===== config.mk =====
export PLATFORM = ihp-sg13g2
export DESIGN_NAME = rcb_reg_arbiter_flat
export DESIGN_NICKNAME = d
export VERILOG_FILES = /design/src/rtl/rcb_reg_arbiter_pkg.sv /design/src/rtl/rcb_reg_arbiter_if.sv /design/src/rtl/rcb_reg_arbiter_rr.sv /design/src/rtl/rcb_reg_arbiter.sv /design/src/flat_wrapper.sv
export SDC_FILE = /design/constraint.sdc
export NUM_CORES = 1
export LEC_CHECK = 0
export ABC_AREA = 1
export BUFFER_PORTS_ARGS = -buffer_cell sg13g2_buf_2
export CORE_MARGIN = 20
export CORE_UTILIZATION = 50
export CTS_BUF_LIST = sg13g2_buf_8 sg13g2_buf_16
export CTS_CLUSTER_SIZE = 8
export DETAILED_ROUTE_END_ITERATION = 8
export PLACE_DENSITY = 0.93
export SLEW_MARGIN = 20
export SYNTH_ARGS = -nofsm -noshare
export SYNTH_HDL_FRONTEND = slang
export SYNTH_HIERARCHICAL = 1
export SYNTH_SLANG_ARGS = --single-unit

===== constraint.sdc =====
create_clock -name clk_100m -period 2.9 [get_ports clk_100m]
set_input_delay 0 -clock clk_100m [delete_from_list [all_inputs] [get_ports clk_100m]]
set_output_delay 0 -clock clk_100m [all_outputs]
set_load 0.03 [all_outputs]

===== src/rtl/rcb_reg_arbiter_pkg.sv =====
// Shared constants for the RCB register-file arbiter: FSM encodings,
// the idle bus address and the register address map.
package rcb_reg_arbiter_pkg;

    // FSM encodings, kept as plain constants for legacy tooling.
    localparam logic [1:0] ARB_IDLE   = 2'd0;
    localparam logic [1:0] ARB_ADDR   = 2'd1;
    localparam logic [1:0] ARB_ACCESS = 2'd2;
    localparam logic [1:0] ARB_ACK    = 2'd3;

    // Unmapped address parked on the bus while idle; reads back all ones.
    localparam logic [15:0] REG_IDLE_ADDR = 16'hFFFF;

    // Register address map.
    localparam logic [15:0] REG_ID      = 16'h0000;
    localparam logic [15:0] REG_CTRL    = 16'h0004;
    localparam logic [15:0] REG_STATUS  = 16'h0008;
    localparam logic [15:0] REG_SCRATCH = 16'h0010;

    // One requester's transaction as captured at grant time.
    typedef struct packed {
        logic        we;
        logic [15:0] addr;
        logic [31:0] wdata;
    } arb_txn_t;

    // Select the winning requester's transaction.
    function automatic arb_txn_t pick_txn(input logic idx, input arb_txn_t t0,
                                          input arb_txn_t t1);
        return idx ? t1 : t0;
    endfunction

endpackage


===== src/rtl/rcb_reg_arbiter_if.sv =====
// Register-file side of the arbiter (addr / data_mosi / data_mosi_rdy /
// data_miso).
//
// Handshake: the arbiter (master) holds reg_addr and reg_wdata stable for
// the whole address-settle and access window; reg_wr is a single-cycle
// write strobe in the access cycle. The register file (slave) answers
// reg_rdata combinationally from reg_addr with no flow control of its own.
interface rcb_reg_arbiter_if;
    logic [15:0] reg_addr;
    logic [31:0] reg_wdata;
    logic        reg_wr;
    logic [31:0] reg_rdata;

    modport master (output reg_addr, output reg_wdata, output reg_wr,
                    input reg_rdata);
    modport slave  (input reg_addr, input reg_wdata, input reg_wr,
                    output reg_rdata);
endinterface


===== src/rtl/rcb_reg_arbiter_rr.sv =====
// Two-input grant: round-robin on last_grant, or port 0 fixed priority.
// The grant is combinational and only consumed while the arbiter is idle.
module rcb_rr_arbiter #(
    parameter int FIXED_PRIO = 0
) (
    input  logic clk_100m,
    input  logic rst,
    input  logic req0,
    input  logic req1,
    input  logic update,
    input  logic upd_idx,
    output logic gnt_valid,
    output logic gnt_idx
);

    logic last_grant;

    // Pick the winner; on contention prefer the port not served last.
    always_comb begin
        gnt_valid = req0 | req1;
        gnt_idx   = 1'b0;
        if (req0 && req1) begin
            gnt_idx = (FIXED_PRIO != 0) ? 1'b0 : ~last_grant;
        end else if (req1) begin
            gnt_idx = 1'b1;
        end
    end

    // Remember the last served port; reset to 1 so port 0 wins first.
    always_ff @(posedge clk_100m or posedge rst) begin
        if (rst) begin
            last_grant <= 1'b1;
        end else if (update) begin
            last_grant <= upd_idx;
        end
    end

endmodule


===== src/rtl/rcb_reg_arbiter.sv =====
// Serialises single-word register reads/writes from the SPI slave (port 0)
// and the self-test sequencer (port 1) onto the shared RCB register bus.
module rcb_reg_arbiter
    import rcb_reg_arbiter_pkg::*;
#(
    parameter int          SETUP_CYC  = 2,
    parameter logic [15:0] IDLE_ADDR  = REG_IDLE_ADDR,
    parameter int          FIXED_PRIO = 0
) (
    input  logic             clk_100m,
    input  logic             rst,
    input  logic             req0,
    input  logic             req1,
    input  logic             we0,
    input  logic             we1,
    input  logic [15:0]      addr0,
    input  logic [15:0]      addr1,
    input  logic [31:0]      wdata0,
    input  logic [31:0]      wdata1,
    output logic             ack0,
    output logic             ack1,
    output logic [31:0]      rdata0,
    output logic [31:0]      rdata1,
    output logic             busy,
    output logic [1:0]       arb_state,
    rcb_reg_arbiter_if.master rf
);

    // The settle counter is 4 bits, so only 1..15 settle cycles fit.
    generate
        if (SETUP_CYC < 1 || SETUP_CYC > 15) begin : g_bad_setup_cyc
            $error("rcb_reg_arbiter: SETUP_CYC must be within 1..15");
        end
    endgenerate

    localparam logic [3:0] CNT_LAST = 4'(SETUP_CYC - 1);

    logic [1:0] state;
    logic [3:0] cnt;
    logic       lat_we;
    logic       gidx;
    logic       gnt_valid;
    logic       gnt_idx;
    arb_txn_t   txn0;
    arb_txn_t   txn1;
    arb_txn_t   cand;

    assign arb_state = state;

    // Bundle each requester's inputs and select the one being granted.
    always_comb begin
        txn0 = '{we: we0, addr: addr0, wdata: wdata0};
        txn1 = '{we: we1, addr: addr1, wdata: wdata1};
        cand = pick_txn(gnt_idx, txn0, txn1);
    end

    rcb_rr_arbiter #(
        .FIXED_PRIO (FIXED_PRIO)
    ) u_rr (
        .clk_100m  (clk_100m),
        .rst       (rst),
        .req0      (req0),
        .req1      (req1),
        .update    (state == ARB_ACK),
        .upd_idx   (gidx),
        .gnt_valid (gnt_valid),
        .gnt_idx   (gnt_idx)
    );

    // Transaction FSM and bus drivers; the bus registers double as the
    // latched address/data, so later requester changes cannot leak in.
    always_ff @(posedge clk_100m or posedge rst) begin
        if (rst) begin
            state        <= ARB_IDLE;
            cnt          <= 4'd0;
            lat_we       <= 1'b0;
            gidx         <= 1'b0;
            busy         <= 1'b0;
            ack0         <= 1'b0;
            ack1         <= 1'b0;
            rf.reg_addr  <= IDLE_ADDR;
            rf.reg_wdata <= 32'd0;
            rf.reg_wr    <= 1'b0;
        end else begin
            ack0      <= 1'b0;
            ack1      <= 1'b0;
            rf.reg_wr <= 1'b0;
            case (state)
                ARB_IDLE: begin
                    if (gnt_valid) begin
                        lat_we       <= cand.we;
                        gidx         <= gnt_idx;
                        cnt          <= 4'd0;
                        rf.reg_addr  <= cand.addr;
                        rf.reg_wdata <= cand.wdata;
                        busy         <= 1'b1;
                        state        <= ARB_ADDR;
                    end
                end
                ARB_ADDR: begin
                    cnt <= cnt + 4'd1;
                    if (cnt == CNT_LAST) begin
                        rf.reg_wr <= lat_we;
                        state     <= ARB_ACCESS;
                    end
                end
                ARB_ACCESS: begin
                    ack0         <= ~gidx;
                    ack1         <= gidx;
                    rf.reg_addr  <= IDLE_ADDR;
                    rf.reg_wdata <= 32'd0;
                    state        <= ARB_ACK;
                end
                ARB_ACK: begin
                    busy  <= 1'b0;
                    state <= ARB_IDLE;
                end
                default: begin
                    state <= ARB_IDLE;
                end
            endcase
        end
    end

    // Capture read data into the granted port only, at the end of ACCESS.
    always_ff @(posedge clk_100m or posedge rst) begin
        if (rst) begin
            rdata0 <= 32'd0;
            rdata1 <= 32'd0;
        end else if (state == ARB_ACCESS && !lat_we) begin
            if (gidx) begin
                rdata1 <= rf.reg_rdata;
            end else begin
                rdata0 <= rf.reg_rdata;
            end
        end
    end

endmodule


===== src/flat_wrapper.sv =====
// flat-port wrapper written by rule: the top's interface ports become plain ports
module rcb_reg_arbiter_flat import rcb_reg_arbiter_pkg::*;
#(
    parameter int          SETUP_CYC  = 2,
    parameter logic [15:0] IDLE_ADDR  = REG_IDLE_ADDR,
    parameter int          FIXED_PRIO = 0
)
  (clk_100m, rst, req0, req1, we0, we1, addr0, addr1, wdata0, wdata1, ack0, ack1, rdata0, rdata1, busy, arb_state, rf_reg_addr, rf_reg_wdata, rf_reg_wr, rf_reg_rdata);
  rcb_reg_arbiter_if rf_i ();
  input  logic clk_100m;
  input  logic rst;
  input  logic req0;
  input  logic req1;
  input  logic we0;
  input  logic we1;
  input  logic [15:0] addr0;
  input  logic [15:0] addr1;
  input  logic [31:0] wdata0;
  input  logic [31:0] wdata1;
  output logic ack0;
  output logic ack1;
  output logic [31:0] rdata0;
  output logic [31:0] rdata1;
  output logic busy;
  output logic [1:0] arb_state;
  output wire logic [$bits(rf_i.reg_addr)-1:0] rf_reg_addr;
  output wire logic [$bits(rf_i.reg_wdata)-1:0] rf_reg_wdata;
  output wire logic [$bits(rf_i.reg_wr)-1:0] rf_reg_wr;
  input wire logic [$bits(rf_i.reg_rdata)-1:0] rf_reg_rdata;
  assign rf_reg_addr = rf_i.reg_addr;
  assign rf_reg_wdata = rf_i.reg_wdata;
  assign rf_reg_wr = rf_i.reg_wr;
  assign rf_i.reg_rdata = rf_reg_rdata;
  rcb_reg_arbiter #(.SETUP_CYC(SETUP_CYC), .IDLE_ADDR(IDLE_ADDR), .FIXED_PRIO(FIXED_PRIO)) u_core (.clk_100m(clk_100m), .rst(rst), .req0(req0), .req1(req1), .we0(we0), .we1(we1), .addr0(addr0), .addr1(addr1), .wdata0(wdata0), .wdata1(wdata1), .ack0(ack0), .ack1(ack1), .rdata0(rdata0), .rdata1(rdata1), .busy(busy), .arb_state(arb_state), .rf(rf_i));
endmodule

# ---- Yosys cells after proc, flatten, opt, wreduce, memory -nomap -nowiden
# Cells that the tools add are included.
dict set report classes {
  n_addsub 1
  mul 0
  n_div 0
  magnitude_cmp 0
  n_eq_ne 6
  shifts 0
  muxes 18
  n_bitwise 3
  reduce_logical 14
}
# operator count
set ops {}
lappend ops {{32-bit one-hot mux with 2 select lines} 1}
lappend ops {{49-bit 2-to-1 mux} 1}
lappend ops {{32-bit 2-to-1 mux} 1}
lappend ops {{16-bit one-hot mux with 2 select lines} 1}
lappend ops {{16-bit 2-to-1 mux} 1}
lappend ops {{2-bit AND reduction} 7}
lappend ops {{2-bit one-hot mux with 4 select lines} 1}
lappend ops {{4-bit one-hot mux with 2 select lines} 1}
lappend ops {{1-bit 2-to-1 mux} 7}
lappend ops {{2-bit nonzero test} 3}
lappend ops {{4-bit by 1-bit adder with 4-bit output, second input constant} 1}
lappend ops {{2-bit equality test, second input constant} 2}
lappend ops {{4-bit by 1-bit equality test with 1-bit output, second input constant} 1}
lappend ops {{2-bit 2-to-1 mux} 2}
lappend ops {{4-bit 2-to-1 mux} 1}
lappend ops {{2-bit by 1-bit inequality test with 1-bit output, second input constant} 2}
lappend ops {{2-bit by 1-bit equality test with 1-bit output, second input constant} 1}
lappend ops {{1-bit logical AND} 2}
lappend ops {{2-bit logical NOT} 1}
lappend ops {{1-bit NOT} 2}
lappend ops {{1-bit one-hot mux with 2 select lines} 1}
lappend ops {{1-bit logical NOT} 1}
lappend ops {{1-bit bitwise OR} 1}
dict set report totals {
  regBits 125
  latch_bits 0
  mem_bits_rw 0
  mem_bits_ro 0
  inputBits 134
  wordCells 55
  memories 0
}

# ---- Logic depth before layout (Yosys ltp)
# Gate-level depths: netlist of run 1.
dict set report logic_depth {
  depth_word 5
  depth_mapped 9
}

# ---- Modules after synthesis
# The synthesis of run 1 kept the hierarchy.
# module instances cells_per_inst area_each_um2 seq_area_each_um2
set by_module_without_submodules {}
lappend by_module_without_submodules {rcb_reg_arbiter 1 631 10411.0 6074.6}
lappend by_module_without_submodules {rcb_rr_arbiter 1 11 137.9 49.0}

# ---- Least setup slack after synthesis of run 1
# Ideal clock, no wire load.
dict set report synth_timing {
  kind {reg2reg}
  from {register u_core.state[0], in the netlist u_core/arb_state[0]}
  to {register u_core.rdata0[10]}
  arrival_time_ns 0.804
  required_time_ns 2.774
  setup_slack_ns 1.970
  path_stages_with_launch 9
  path_buffers 3
  period_less_slack_ns 0.930
  path_cell_list {dfrbpq_1 buf_8 inv_4 nand2_2 nor3_2 buf_8 buf_8 nand2_2 o21ai_1}
}
dict set report synth_via {
  elab_chain_cells 3
}
# element line_no
set synth_lines {}
lappend synth_lines {{start, declared} rcb_reg_arbiter.sv:38} ;# logic [1:0] state;
lappend synth_lines {{start signal, assigned} rcb_reg_arbiter.sv:74} ;# state <= ARB_IDLE;
lappend synth_lines {{start signal, assigned} rcb_reg_arbiter.sv:97} ;# state <= ARB_ADDR;
lappend synth_lines {{start signal, assigned} rcb_reg_arbiter.sv:104} ;# state <= ARB_ACCESS;
lappend synth_lines {{2-bit equality test} rcb_reg_arbiter.sv:130} ;# end else if (state == ARB_ACCESS && !lat_we) begin
lappend synth_lines {{1-bit logical AND} rcb_reg_arbiter.sv:130}
lappend synth_lines {{2-bit AND reduction (no line)} n/a}
lappend synth_lines {{end signal, assigned} rcb_reg_arbiter.sv:134} ;# rdata0 <= rf.reg_rdata;
lappend synth_lines {{end, declared} rcb_reg_arbiter.sv:22} ;# output logic [31:0] rdata0,
# Every way passes these cells.
# A chain may end at the register's enable or synchronous reset.

# ---- Worst setup path in the final report of run 1
dict set report layout_timing {
  from {register u_core.u_rr.last_grant}
  to {register, netlist name u_core/rf.reg_wdata[15]}
}
dict set report layout_via {
  elab_chain_cells 5
}
# element line_no
set layout_lines {}
lappend layout_lines {{start, declared} rcb_reg_arbiter_rr.sv:16} ;# logic last_grant;
lappend layout_lines {{start signal, assigned} rcb_reg_arbiter_rr.sv:34} ;# last_grant <= upd_idx;
lappend layout_lines {{1-bit NOT} rcb_reg_arbiter_rr.sv:23} ;# gnt_idx = (FIXED_PRIO != 0) ? 1'b0 : ~last_grant;
lappend layout_lines {{1-bit 2-to-1 mux} rcb_reg_arbiter_rr.sv:22} ;# if (req0 && req1) begin
lappend layout_lines {{via u_core.gnt_idx} rcb_reg_arbiter.sv:43} ;# logic gnt_idx;
lappend layout_lines {{49-bit 2-to-1 mux} rcb_reg_arbiter_pkg.sv:30} ;# return idx ? t1 : t0;
lappend layout_lines {{32-bit 2-to-1 mux} rcb_reg_arbiter.sv:90} ;# if (gnt_valid) begin
lappend layout_lines {{32-bit one-hot mux with 2 select lines} rcb_reg_arbiter.sv:88} ;# case (state)
# The timed path passes the listed nets, and every way through them passes these cells. The select of a mux whose other input is x is not followed.

==> run summary, run 1 <==
For the effective utilization at floorplan, the log shows 52.03%. The worst path uses 70.33% of the clock period. The total non-filler cell area in the finished layout is 16440 µm², and the number of buffers created by CTS is 49.

Post-detailed-route DRC marker count: 0. For this run the aggregate overflow at the end of global routing stands at 0. The cell repeated most along the worst path was sg13g2_buf_1. The floorplan step set the die width to 185.3 µm. Across all hold checks on the routed design, the worst slack comes to 149.2 ps. Synthesis inferred 125 register bits.

Routed wire length per instance: 35.19 µm. Clock skew on the completed layout was measured at 8.293 ps. The tools report the required time of the worst setup path as 3120 ps. Across the run, the number of max-cap violations was 0. The hold violation count in the final report is 0, and the largest net degree at the start of global routing is 17. The number of warnings issued by yosys is 5. The signal on the critical path passes through inv_1 -> a21oi_2 -> buf_1 -> buf_1 -> buf_1 -> buf_1 -> nand2b_1 -> nand3_1 -> dlygate4sd3_1 -> a21oi_1. Using the TritonRoute via totals, the vias-per-cell ratio works out to 6.351. The maximum fanout encountered on the critical timing path is 7. The synthesized netlist occupies a cell area of 10550 µm².

The internal portion of total power was 0.006051 W; the sequential share of power was 42.3%. The clock passes through at most 3 buffers. For the setup TNS, the log shows 0 ps. The final layout contains 1239 nets. 0 antenna diodes ended up in the layout. For this run, the leading register cell type out of synthesis is sg13g2_dfrbpq_1. In this run the tool buffered the top-level ports with 251 buffer cells.

The fmax is 0.4903 GHz, and the ratio of cells with drive above 1 in the final layout is 30.83%. The run gives 0 as the number of pins exceeding their max-slew limit in the final report. For the pin with the worst max-slew slack, the measured transition is 377.4 ps. The later pin in the worst-skew pair is clocked with a latency of 360 ps. For the multi-input logic area, the log shows 3311 µm². The class of the tightest hold or removal check was input port to register.

The logs give 21 for the number of distinct library cell variants in the gate-level netlist after synthesis and 84.95% for the worst slew margin relative to its limit. Across the whole layout, storage elements account for 6124 µm². The tap cell count is 0. The analysis attributes to net switching a power of 0.002845 W.

The library cell used most frequently in the layout, excluding fill and tap cells, is sg13g2_buf_2. The library cells used most frequently in the layout, excluding fill and tap cells, are sg13g2_buf_2 (251), sg13g2_dlygate4sd3_1 (133), sg13g2_o21ai_1 (125), sg13g2_dfrbpq_1 (125), sg13g2_inv_1 (95). The total routed wirelength was 38.93 mm; the number of nets in the synthesized netlist was 776.

A synthesized cell averages 16.43 µm². The layout has 589 filler cells. The floorplan step set the die height to 185.3 µm. The via count of the first global-routing pass was 6804. Global-route wire length before repair: 55.56 mm.

The first TritonRoute pass finished after 5 iterations. TritonCTS built the clock tree. I/O pin count: 252. STA classifies the critical path startpoint as a register. Data on the critical path arrives at its endpoint at 2260 ps. The largest single stage delay on the critical path is 390 ps.

The number of rows in the core area is 37, and the number of standard cells after synthesis is 642. In this run the power density over the cells is 541.2 nW/µm². The worst setup path is captured at a register.

The setup check on the worst reg-to-reg path leaves a slack of 860 ps. The final reports fail on fanout limit. For this run, the register share of the synthesized area comes to 58.05%. The cell sitting at the root of the clock tree is a sg13g2_buf_8. The clock network burns 26.2% of the power.

The worst-case IR drop observed on VDD is 9.209 mV. The routed via count is 7024. For the floorplan die area, the log shows 34320 µm².

By startpoint and endpoint, the worst setup path is classified as register to register. From synthesis to final layout, the design area changed by 55.83%. The number of max-fanout violations in the final report was 1.

Net switching is 31.98% of the power. The congestion estimate from routability-driven global placement came to 0.6544. Setup violations remaining at the end of the flow were counted as 0. Once detail routing completed, the nets flagged for antenna violations numbered 0. The wire-length estimate of the detail-placed layout is 20.35 mm. Setup repair after global routing left no endpoint under its margin. The tools report the sink count of the clock tree as 125. The core region is 20270 µm². After clock tree synthesis, the clock-pin slew on the worst setup and hold paths is 20 ps.

In this run, the combinational gates consume 31.5% of the power. The number of antenna violations at the first check in global routing came out at 0. For this design, the slowest cell found on the critical path is sg13g2_dlygate4sd3_1. The total placed instance area is 12750 µm². The final critical path time including I/O delays and setup is 2040 ps, and the H-tree depth is 5. The first-iteration detailed-routing DRC count was 750; the overall global routing resource usage was 14.87%.

The run finished, with violations left. The run gives 447.5 nW as the static leakage power.
==> Yosys cell counts, types with 10 or more instances <==
master / count / area, µm²
sg13g2_buf_2: 14 / 127.0
sg13g2_o21ai_1: 125 / 1134
sg13g2_a21oi_1: 24 / 217.7
sg13g2_buf_8: 10 / 235.9
sg13g2_nand2b_1: 45 / 408.2
sg13g2_inv_1: 92 / 500.8
sg13g2_buf_4: 13 / 188.7
sg13g2_nand2_2: 32 / 348.4
sg13g2_nor2_1: 34 / 246.8
sg13g2_nand3_1: 25 / 226.8
sg13g2_nand2_1: 87 / 631.4
sg13g2_dfrbpq_1: 125 / 6124
==> stage by stage <==
step | cells | utilization [%] | setup slack [ps] | total power, W
finish | 1106 | 81.08 | 860.5 | 0.008897
floorplan | 642 | - | 569.9 | 0.005151
CTS | 1106 | 81.08 | 1129 | 0.008623
global route | 1106 | 81.08 | 765.2 | 0.009177
detailed placement | 921 | 62.87 | 1443 | 0.006040
global placement | 921 | 62.87 | 1506 | 0.005968
==> critical path, delay by kind of cell (launching register included) <==
kind / cells / cell delay [ps]
and+or+nand+nor: 2 / 170
DFF: 1 / 190
AOI/OAI and AO/OA: 2 / 250
buffers and inverters: 6 / 1300
==> routing by layer <==
metal / track usage (%) / routed length [µm]
Metal2: 37.30 / 18140
Metal3: 20.74 / 15610
Metal4: 3.844 / 4985
Metal5: 0 / 196
==> final timing paths <==
path / startpoint / end / cells after the start
min in group asynchronous: rst / u_core/u_rr/last_grant / 3
setup reg to reg: u_core/u_rr/last_grant / u_core/rf.reg_wdata[15] / 10
setup / recovery: u_core/u_rr/last_grant / u_core/rf.reg_wdata[15] / 10
max in group asynchronous: rst / u_core/rdata1[25] / 7
hold reg to reg: u_core/rf.reg_wdata[8] / u_core/rf.reg_wdata[8] / 2
hold / removal: req0 / u_core/cnt[0] / 5
==> flip-flops by register name, summed over array words and instances (netlist names) <==
register / cells
u_core/rf.reg_wr: 1
u_core/rf.reg_addr: 16
u_core/rdata1: 32
u_core/gidx: 1
u_core/ack1: 1
u_core/rf.reg_wdata: 32
u_core/u_rr/last_grant: 1
u_core/rdata0: 32
u_core/arb_state: 2
u_core/lat_we: 1
u_core/cnt: 4
u_core/busy: 1
u_core/ack0: 1
==> power by group through the flow <==
stage	Combinational (W)	Clock [W]	Sequential [W]
after floorplan	0.000879	0	0.00427
after global placement	0.00229	0	0.00368
after detailed placement	0.00234	0	0.00370
after CTS	0.00262	0.00230	0.00371
after global routing	0.00296	0.00241	0.00380
final	0.00280	0.00233	0.00376
==> kinds of logic (layout without fill, tap and decap cells) <==
kind of cell | Yosys count | in the layout | synth area share, %
AND/OR/NAND/NOR | 229 | 229 | 18.32
flip-flops | 125 | 125 | 58.05
AO/OA/AOI/OAI | 151 | 151 | 13.07
buffers and inverters | 137 | 601 | 10.56
==> area by class of cell <==
class                   count  area share, %
clock inverters             3        0.09934
clock buffers              49          9.150
repair buffers            451          30.02
flip-flops and latches    125          37.25
multi-input cells         380          20.14
inverters                  98          3.333
==> timing repair <==
item / CTS / global route
gates resized for setup: 0 / 0
hold endpoints to repair: 116 / 0
setup buffers: 0 / 0
hold buffers: 133 / 0
No activity file was read; power rests on OpenSTA's default activity.
==> run 2, diff against run 1 <==
--- a/config.mk
+++ b/config.mk
@@ -5,10 +5,10 @@
 export SDC_FILE = /design/constraint.sdc
 export NUM_CORES = 1
 export LEC_CHECK = 0
-export ABC_AREA = 1
+export ABC_AREA = 0
 export BUFFER_PORTS_ARGS = -buffer_cell sg13g2_buf_2
 export CORE_MARGIN = 20
-export CORE_UTILIZATION = 50
+export CORE_UTILIZATION = 49
 export CTS_BUF_LIST = sg13g2_buf_8 sg13g2_buf_16
 export CTS_CLUSTER_SIZE = 8
 export DETAILED_ROUTE_END_ITERATION = 8
==> constraint.sdc (replaced) <==
create_clock -name clk_100m -period 1.9 [get_ports clk_100m]
set_input_delay 0 -clock clk_100m [delete_from_list [all_inputs] [get_ports clk_100m]]
set_output_delay 0 -clock clk_100m [all_outputs]
set_load 0.03 [all_outputs]
==> run 2 against run 1 <==
  * The flow still finishes with violations (fanout limit)
  * Critical path depth fell by 1
  * Register-to-register slack got worse by 790 ps
  * Sequential power rose by 53%
  * Non-clock buffer count rose by 5
  * Largest cell class unchanged
==> run summary, run 2 <==
The slew at the pin closest to its max-slew limit works out to 313.2 ps (-64.16 ps). The final net count was 1072 (-13%). The worst register-to-register path begins at u_core/u_rr/last_grant. The global-route congestion overflow total is 0 (unchanged). The area fraction of the dominant cell type after synthesis works out to 61.46% (+3.4 points). The endpoint of the worst-slack reg-to-reg timing path was u_core/rf.reg_wdata[21]. The tools report the relative contribution of combinational cells to total power as 30.1% (-1.4 points). Number of max-fanout violations in the final report: 1 (unchanged).

TritonCTS built the clock tree. The number of storage elements in the synthesis netlist was 125 (unchanged); the floorplan die area was 33340 µm² (-2.9%). The final-report setup violation count was 0 (unchanged).

The internal portion of total power came out at 0.009295 W (+54%). Sorting the synthesized cells by area gives the leading types as sg13g2_dfrbpq_1 (61%), sg13g2_mux2_1 (15%), sg13g2_o21ai_1 (9.6%). Commonest non-fill, non-tap cell in the layout: sg13g2_buf_2. The number of buffers created by CTS was 49 (unchanged).

The switching power as a share of total power is 30.01% (-2.0 points), and the routed via count is 6025 (-14%). For this run, the leading register cell type out of synthesis is sg13g2_dfrbpq_1. The tools report the fmax as 0.5451 GHz (+11%). The sink count of the clock tree was 125 (unchanged); the share of the clock period used by the worst path after layout was 96.55% (+26 points).

The clock tree root buffer cell was sg13g2_buf_8. The per-cell via count in the routed design came out at 6.416 (+1.0%). The logs give 0 (unchanged) for the hold violation count in the final report and 0.003985 W (+40%) for the switching power.

From synthesis to final layout, the design area changed by 61.45%. The core region area came out at 19870 µm² (-2.0%). The y dimension of the die works out to 182.6 µm (-1.4%). The tools report the sequential cell area as 6124 µm² (unchanged).

The placement-stage worst setup slack came out at 456.6 ps (-986.3 ps). The worst setup path is of the register to register kind. The iteration count of the initial detailed-routing pass is 5 (unchanged), and the maximum buffer depth of the clock tree is 3 (unchanged). The run gives 0 (unchanged) as the diode insertion count for antenna repair. The number of fill cells is 582 (-1.2%), and the static leakage power is 439.5 nW (-1.8%). The tools report the post-detailed-route count of antenna-violating nets as 0 (unchanged).

Setup TNS: 0 ps (unchanged). The logs give 70 ps (-790 ps) for the flop-to-flop setup slack and 8.591 ps (+0.2983 ps) for the setup clock skew after layout. The tools report the share of synthesized area occupied by flip-flops and latches as 61.46% (+3.4 points). The most common cell in the synthesized netlist was sg13g2_dfrbpq_1.

The count of buffers inserted at the top-level ports was 251 (unchanged); the ratio of cells with drive above 1 in the final layout was 32.91% (+2.1 points). The run gives 0 (unchanged) as the number of pins exceeding their max-slew limit in the final report. The class of the tightest hold or removal check is input port to register. The largest net degree at the start of global routing is 17 (unchanged), and the ratio of total power to cell area is 825.7 nW/µm² (+53%). The number of antenna violations at the first check in global routing came out at 0 (unchanged).

The post-detailed-route DRC marker count was 0 (unchanged); the part of the power in the clock network was 26.6% (+0.4 points). The number of warnings issued by yosys is 5 (unchanged). The worst hold path terminates at u_core/arb_state[0]. The tools report the launch point of the critical path as u_core/u_rr/last_grant.

The logs give 87.51% (+2.6 points) for the worst slew margin relative to its limit and 6075 (-11%) for the via count of the first global-routing pass. The largest total area in the synthesized netlist belongs to sg13g2_dfrbpq_1. The number of maximum-capacitance constraint violations is 0 (unchanged). The number of rows in the core area came out at 37 (unchanged). The logs give 2130 ps (-990 ps) for the required time of the worst setup path and 2060 ps (-200 ps) for the arrival time reported for the critical path endpoint. The cell depth of the worst flop-to-flop path is 9 (-1). The weighted congestion reported at the end of routability-driven placement is 0.6530 (-0.21%), and the synthesized area is 9963 µm² (-5.6%). The final reports fail on fanout limit. The number of distinct library cell variants in the gate-level netlist after synthesis is 20 (-4.8%).

Sorting the synthesized cells by how often they occur yields sg13g2_dfrbpq_1 (125), sg13g2_o21ai_1 (105), sg13g2_mux2_1 (85). The endpoint type of the worst setup path was a register. The maximum fanout encountered on the critical timing path is 8 (+1), and the clock transition at the registers of the reported paths is 30 ps (about the same).

For the global-route wire length before repair, the log shows 50.72 mm (-8.7%). The startpoint of the worst hold path is req1. The run finished, with violations left. The run gives 599 (-23%) as the number of nets in the synthesized netlist. The cell depth of the worst hold path is 4 (-1), and the total half-perimeter wirelength after legalization and detailed placement is 21.26 mm (+4.4%). For the first-iteration detailed-routing DRC count, the log shows 506 (-33%). Largest voltage drop on the vdd net: 10.33 mV (+12%). The sequential share of power was 43.3% (+1.0 points); the routed wire length per instance was 37.11 µm (+5.4%). The H-tree depth is 5 (unchanged). Setup repair after global routing left no endpoint under its margin. The I/O pin count was 252 (unchanged); the insertion delay to the later sink of the worst-skew pair was 370 ps (about the same). The logs give 50.14% (-1.9 points) for the effective utilization at floorplan and 34.85 mm (-10%) for the total routed wirelength. The run gives 65.49 ps (-795.0 ps) as the smallest setup slack after layout. The average instance area after synthesis is 21.43 µm² (+30%).

The width of the die works out to 182.6 µm (-1.4%). The multi-input logic area came out at 3335 µm² (+0.71%). In the final layout, the registers with the most flip-flops are u_core/rdata0 (32), u_core/rdata1 (32), u_core/rf.reg_wdata (32).

The buffer count from post-CTS setup fixing came out at 0 (unchanged). For the overall global routing resource usage, the log shows 13.81% (-1.1 points). The library cells used most frequently in the layout, excluding fill and tap cells, are sg13g2_buf_2 (255), sg13g2_dlygate4sd3_1 (131), sg13g2_dfrbpq_1 (125). The tap cell count was 0 (unchanged); the final critical path time including I/O delays and setup was 1835 ps (-205.0 ps).

The worst setup path is launched from a register. For the number of standard cells after synthesis, the log shows 465 (-28%).
-- run 2: changes by cell type in the layout (fill, tap and decap cells not counted), moves of 4 or more --
cell,delta
sg13g2_a21oi_1,+11
sg13g2_buf_2,+4
sg13g2_inv_1,-68
sg13g2_inv_2,-4
sg13g2_mux2_1,+85
sg13g2_nand2_1,-85
sg13g2_nand2_2,-32
sg13g2_nand2b_1,-43
sg13g2_nand3_1,-25
sg13g2_nor2_1,-27
sg13g2_nor2b_1,+32
sg13g2_o21ai_1,-20
-- run 2: layer usage --
metal	vias up	part of all wire, %	track usage, %	wire (µm)
Metal1	2661	-	-	-
Metal2	2923	49	35.61	17130
Metal3	431	43	20.21	14910
Metal4	10	8.0	1.416	2776
Metal5	-	0.069	0	24
-- run 2: worst max path at each step --
stage                               to  slack (ps)  cells after the start
2_1_floorplan              u_core/ack0         600                      1
3_3_place_gp    u_core/rf.reg_wdata[2]         550                      7
3_5_place_dp   u_core/rf.reg_wdata[12]         460                      7
4_1_cts         u_core/rf.reg_wdata[1]         220                      8
5_1_grt        u_core/rf.reg_wdata[21]          10                      9
6_report       u_core/rf.reg_wdata[21]          70                      9
-- run 2: cell families (layout without fill, tap and decap cells) --
logic type / Yosys count / count (layout) / synth area share, %
compound gates: 141 / 141 / 12.88
flops: 125 / 125 / 61.46
mux: 85 / 85 / 15.48
buf+inv: 59 / 533 / 5.063
simple gates: 55 / 55 / 5.117
-- run 2: what timing repair did --
| action | CTS | global route |
|---|---|---|
| hold buffers | 131 | 0 |
| resized for setup | 0 | 1 |
| endpoints found under the setup margin | 0 | 2 |
| endpoints found under the hold margin | 116 | 0 |
-- run 2: worst max-delay path, stage by stage, from the launching register on --
cell	delay (ps)
sg13g2_dfrbpq_1	190
sg13g2_nand2b_1	80
sg13g2_and2_1	180
sg13g2_buf_4	190
sg13g2_buf_1	180
sg13g2_buf_1	200
sg13g2_nor2b_1	80
sg13g2_a21oi_1	100
sg13g2_dlygate4sd3_1	410
sg13g2_o21ai_1	90
-- run 2: area by class of cell --
| class | count | area share [%] |
|---|---|---|
| timing repair buffer | 456 | 30.89 |
| clock inverter | 3 | 0.1015 |
| sequential | 125 | 38.07 |
| clock buffer | 49 | 9.351 |
| multi-input combinational | 281 | 20.73 |
| inverter | 25 | 0.8573 |
-- run 2: through the flow --
step / hold slack (ps) / instance area (µm²) / cells / power (W) / util [%]
after floorplan: 129.1 / 9965 / 465 / 0.007759 / -
after global placement: 196.5 / 12420 / 756 / 0.009046 / 62.52
after detailed placement: 198.7 / 12420 / 756 / 0.009224 / 62.52
after CTS: 12.43 / 16080 / 939 / 0.01298 / 80.94
after global routing: 36.18 / 16080 / 939 / 0.01368 / 80.94
final: 30.70 / 16080 / 939 / 0.01328 / 80.94
-- run 2: power by group through the flow --
stage	combinational [W]	sequential (W)	clock [W]
2_1_floorplan	0.00130	0.00646	0
3_3_place_gp	0.00341	0.00563	0
3_5_place_dp	0.00352	0.00571	0
4_1_cts	0.00380	0.00569	0.00349
5_1_grt	0.00420	0.00582	0.00366
6_report	0.00400	0.00574	0.00353
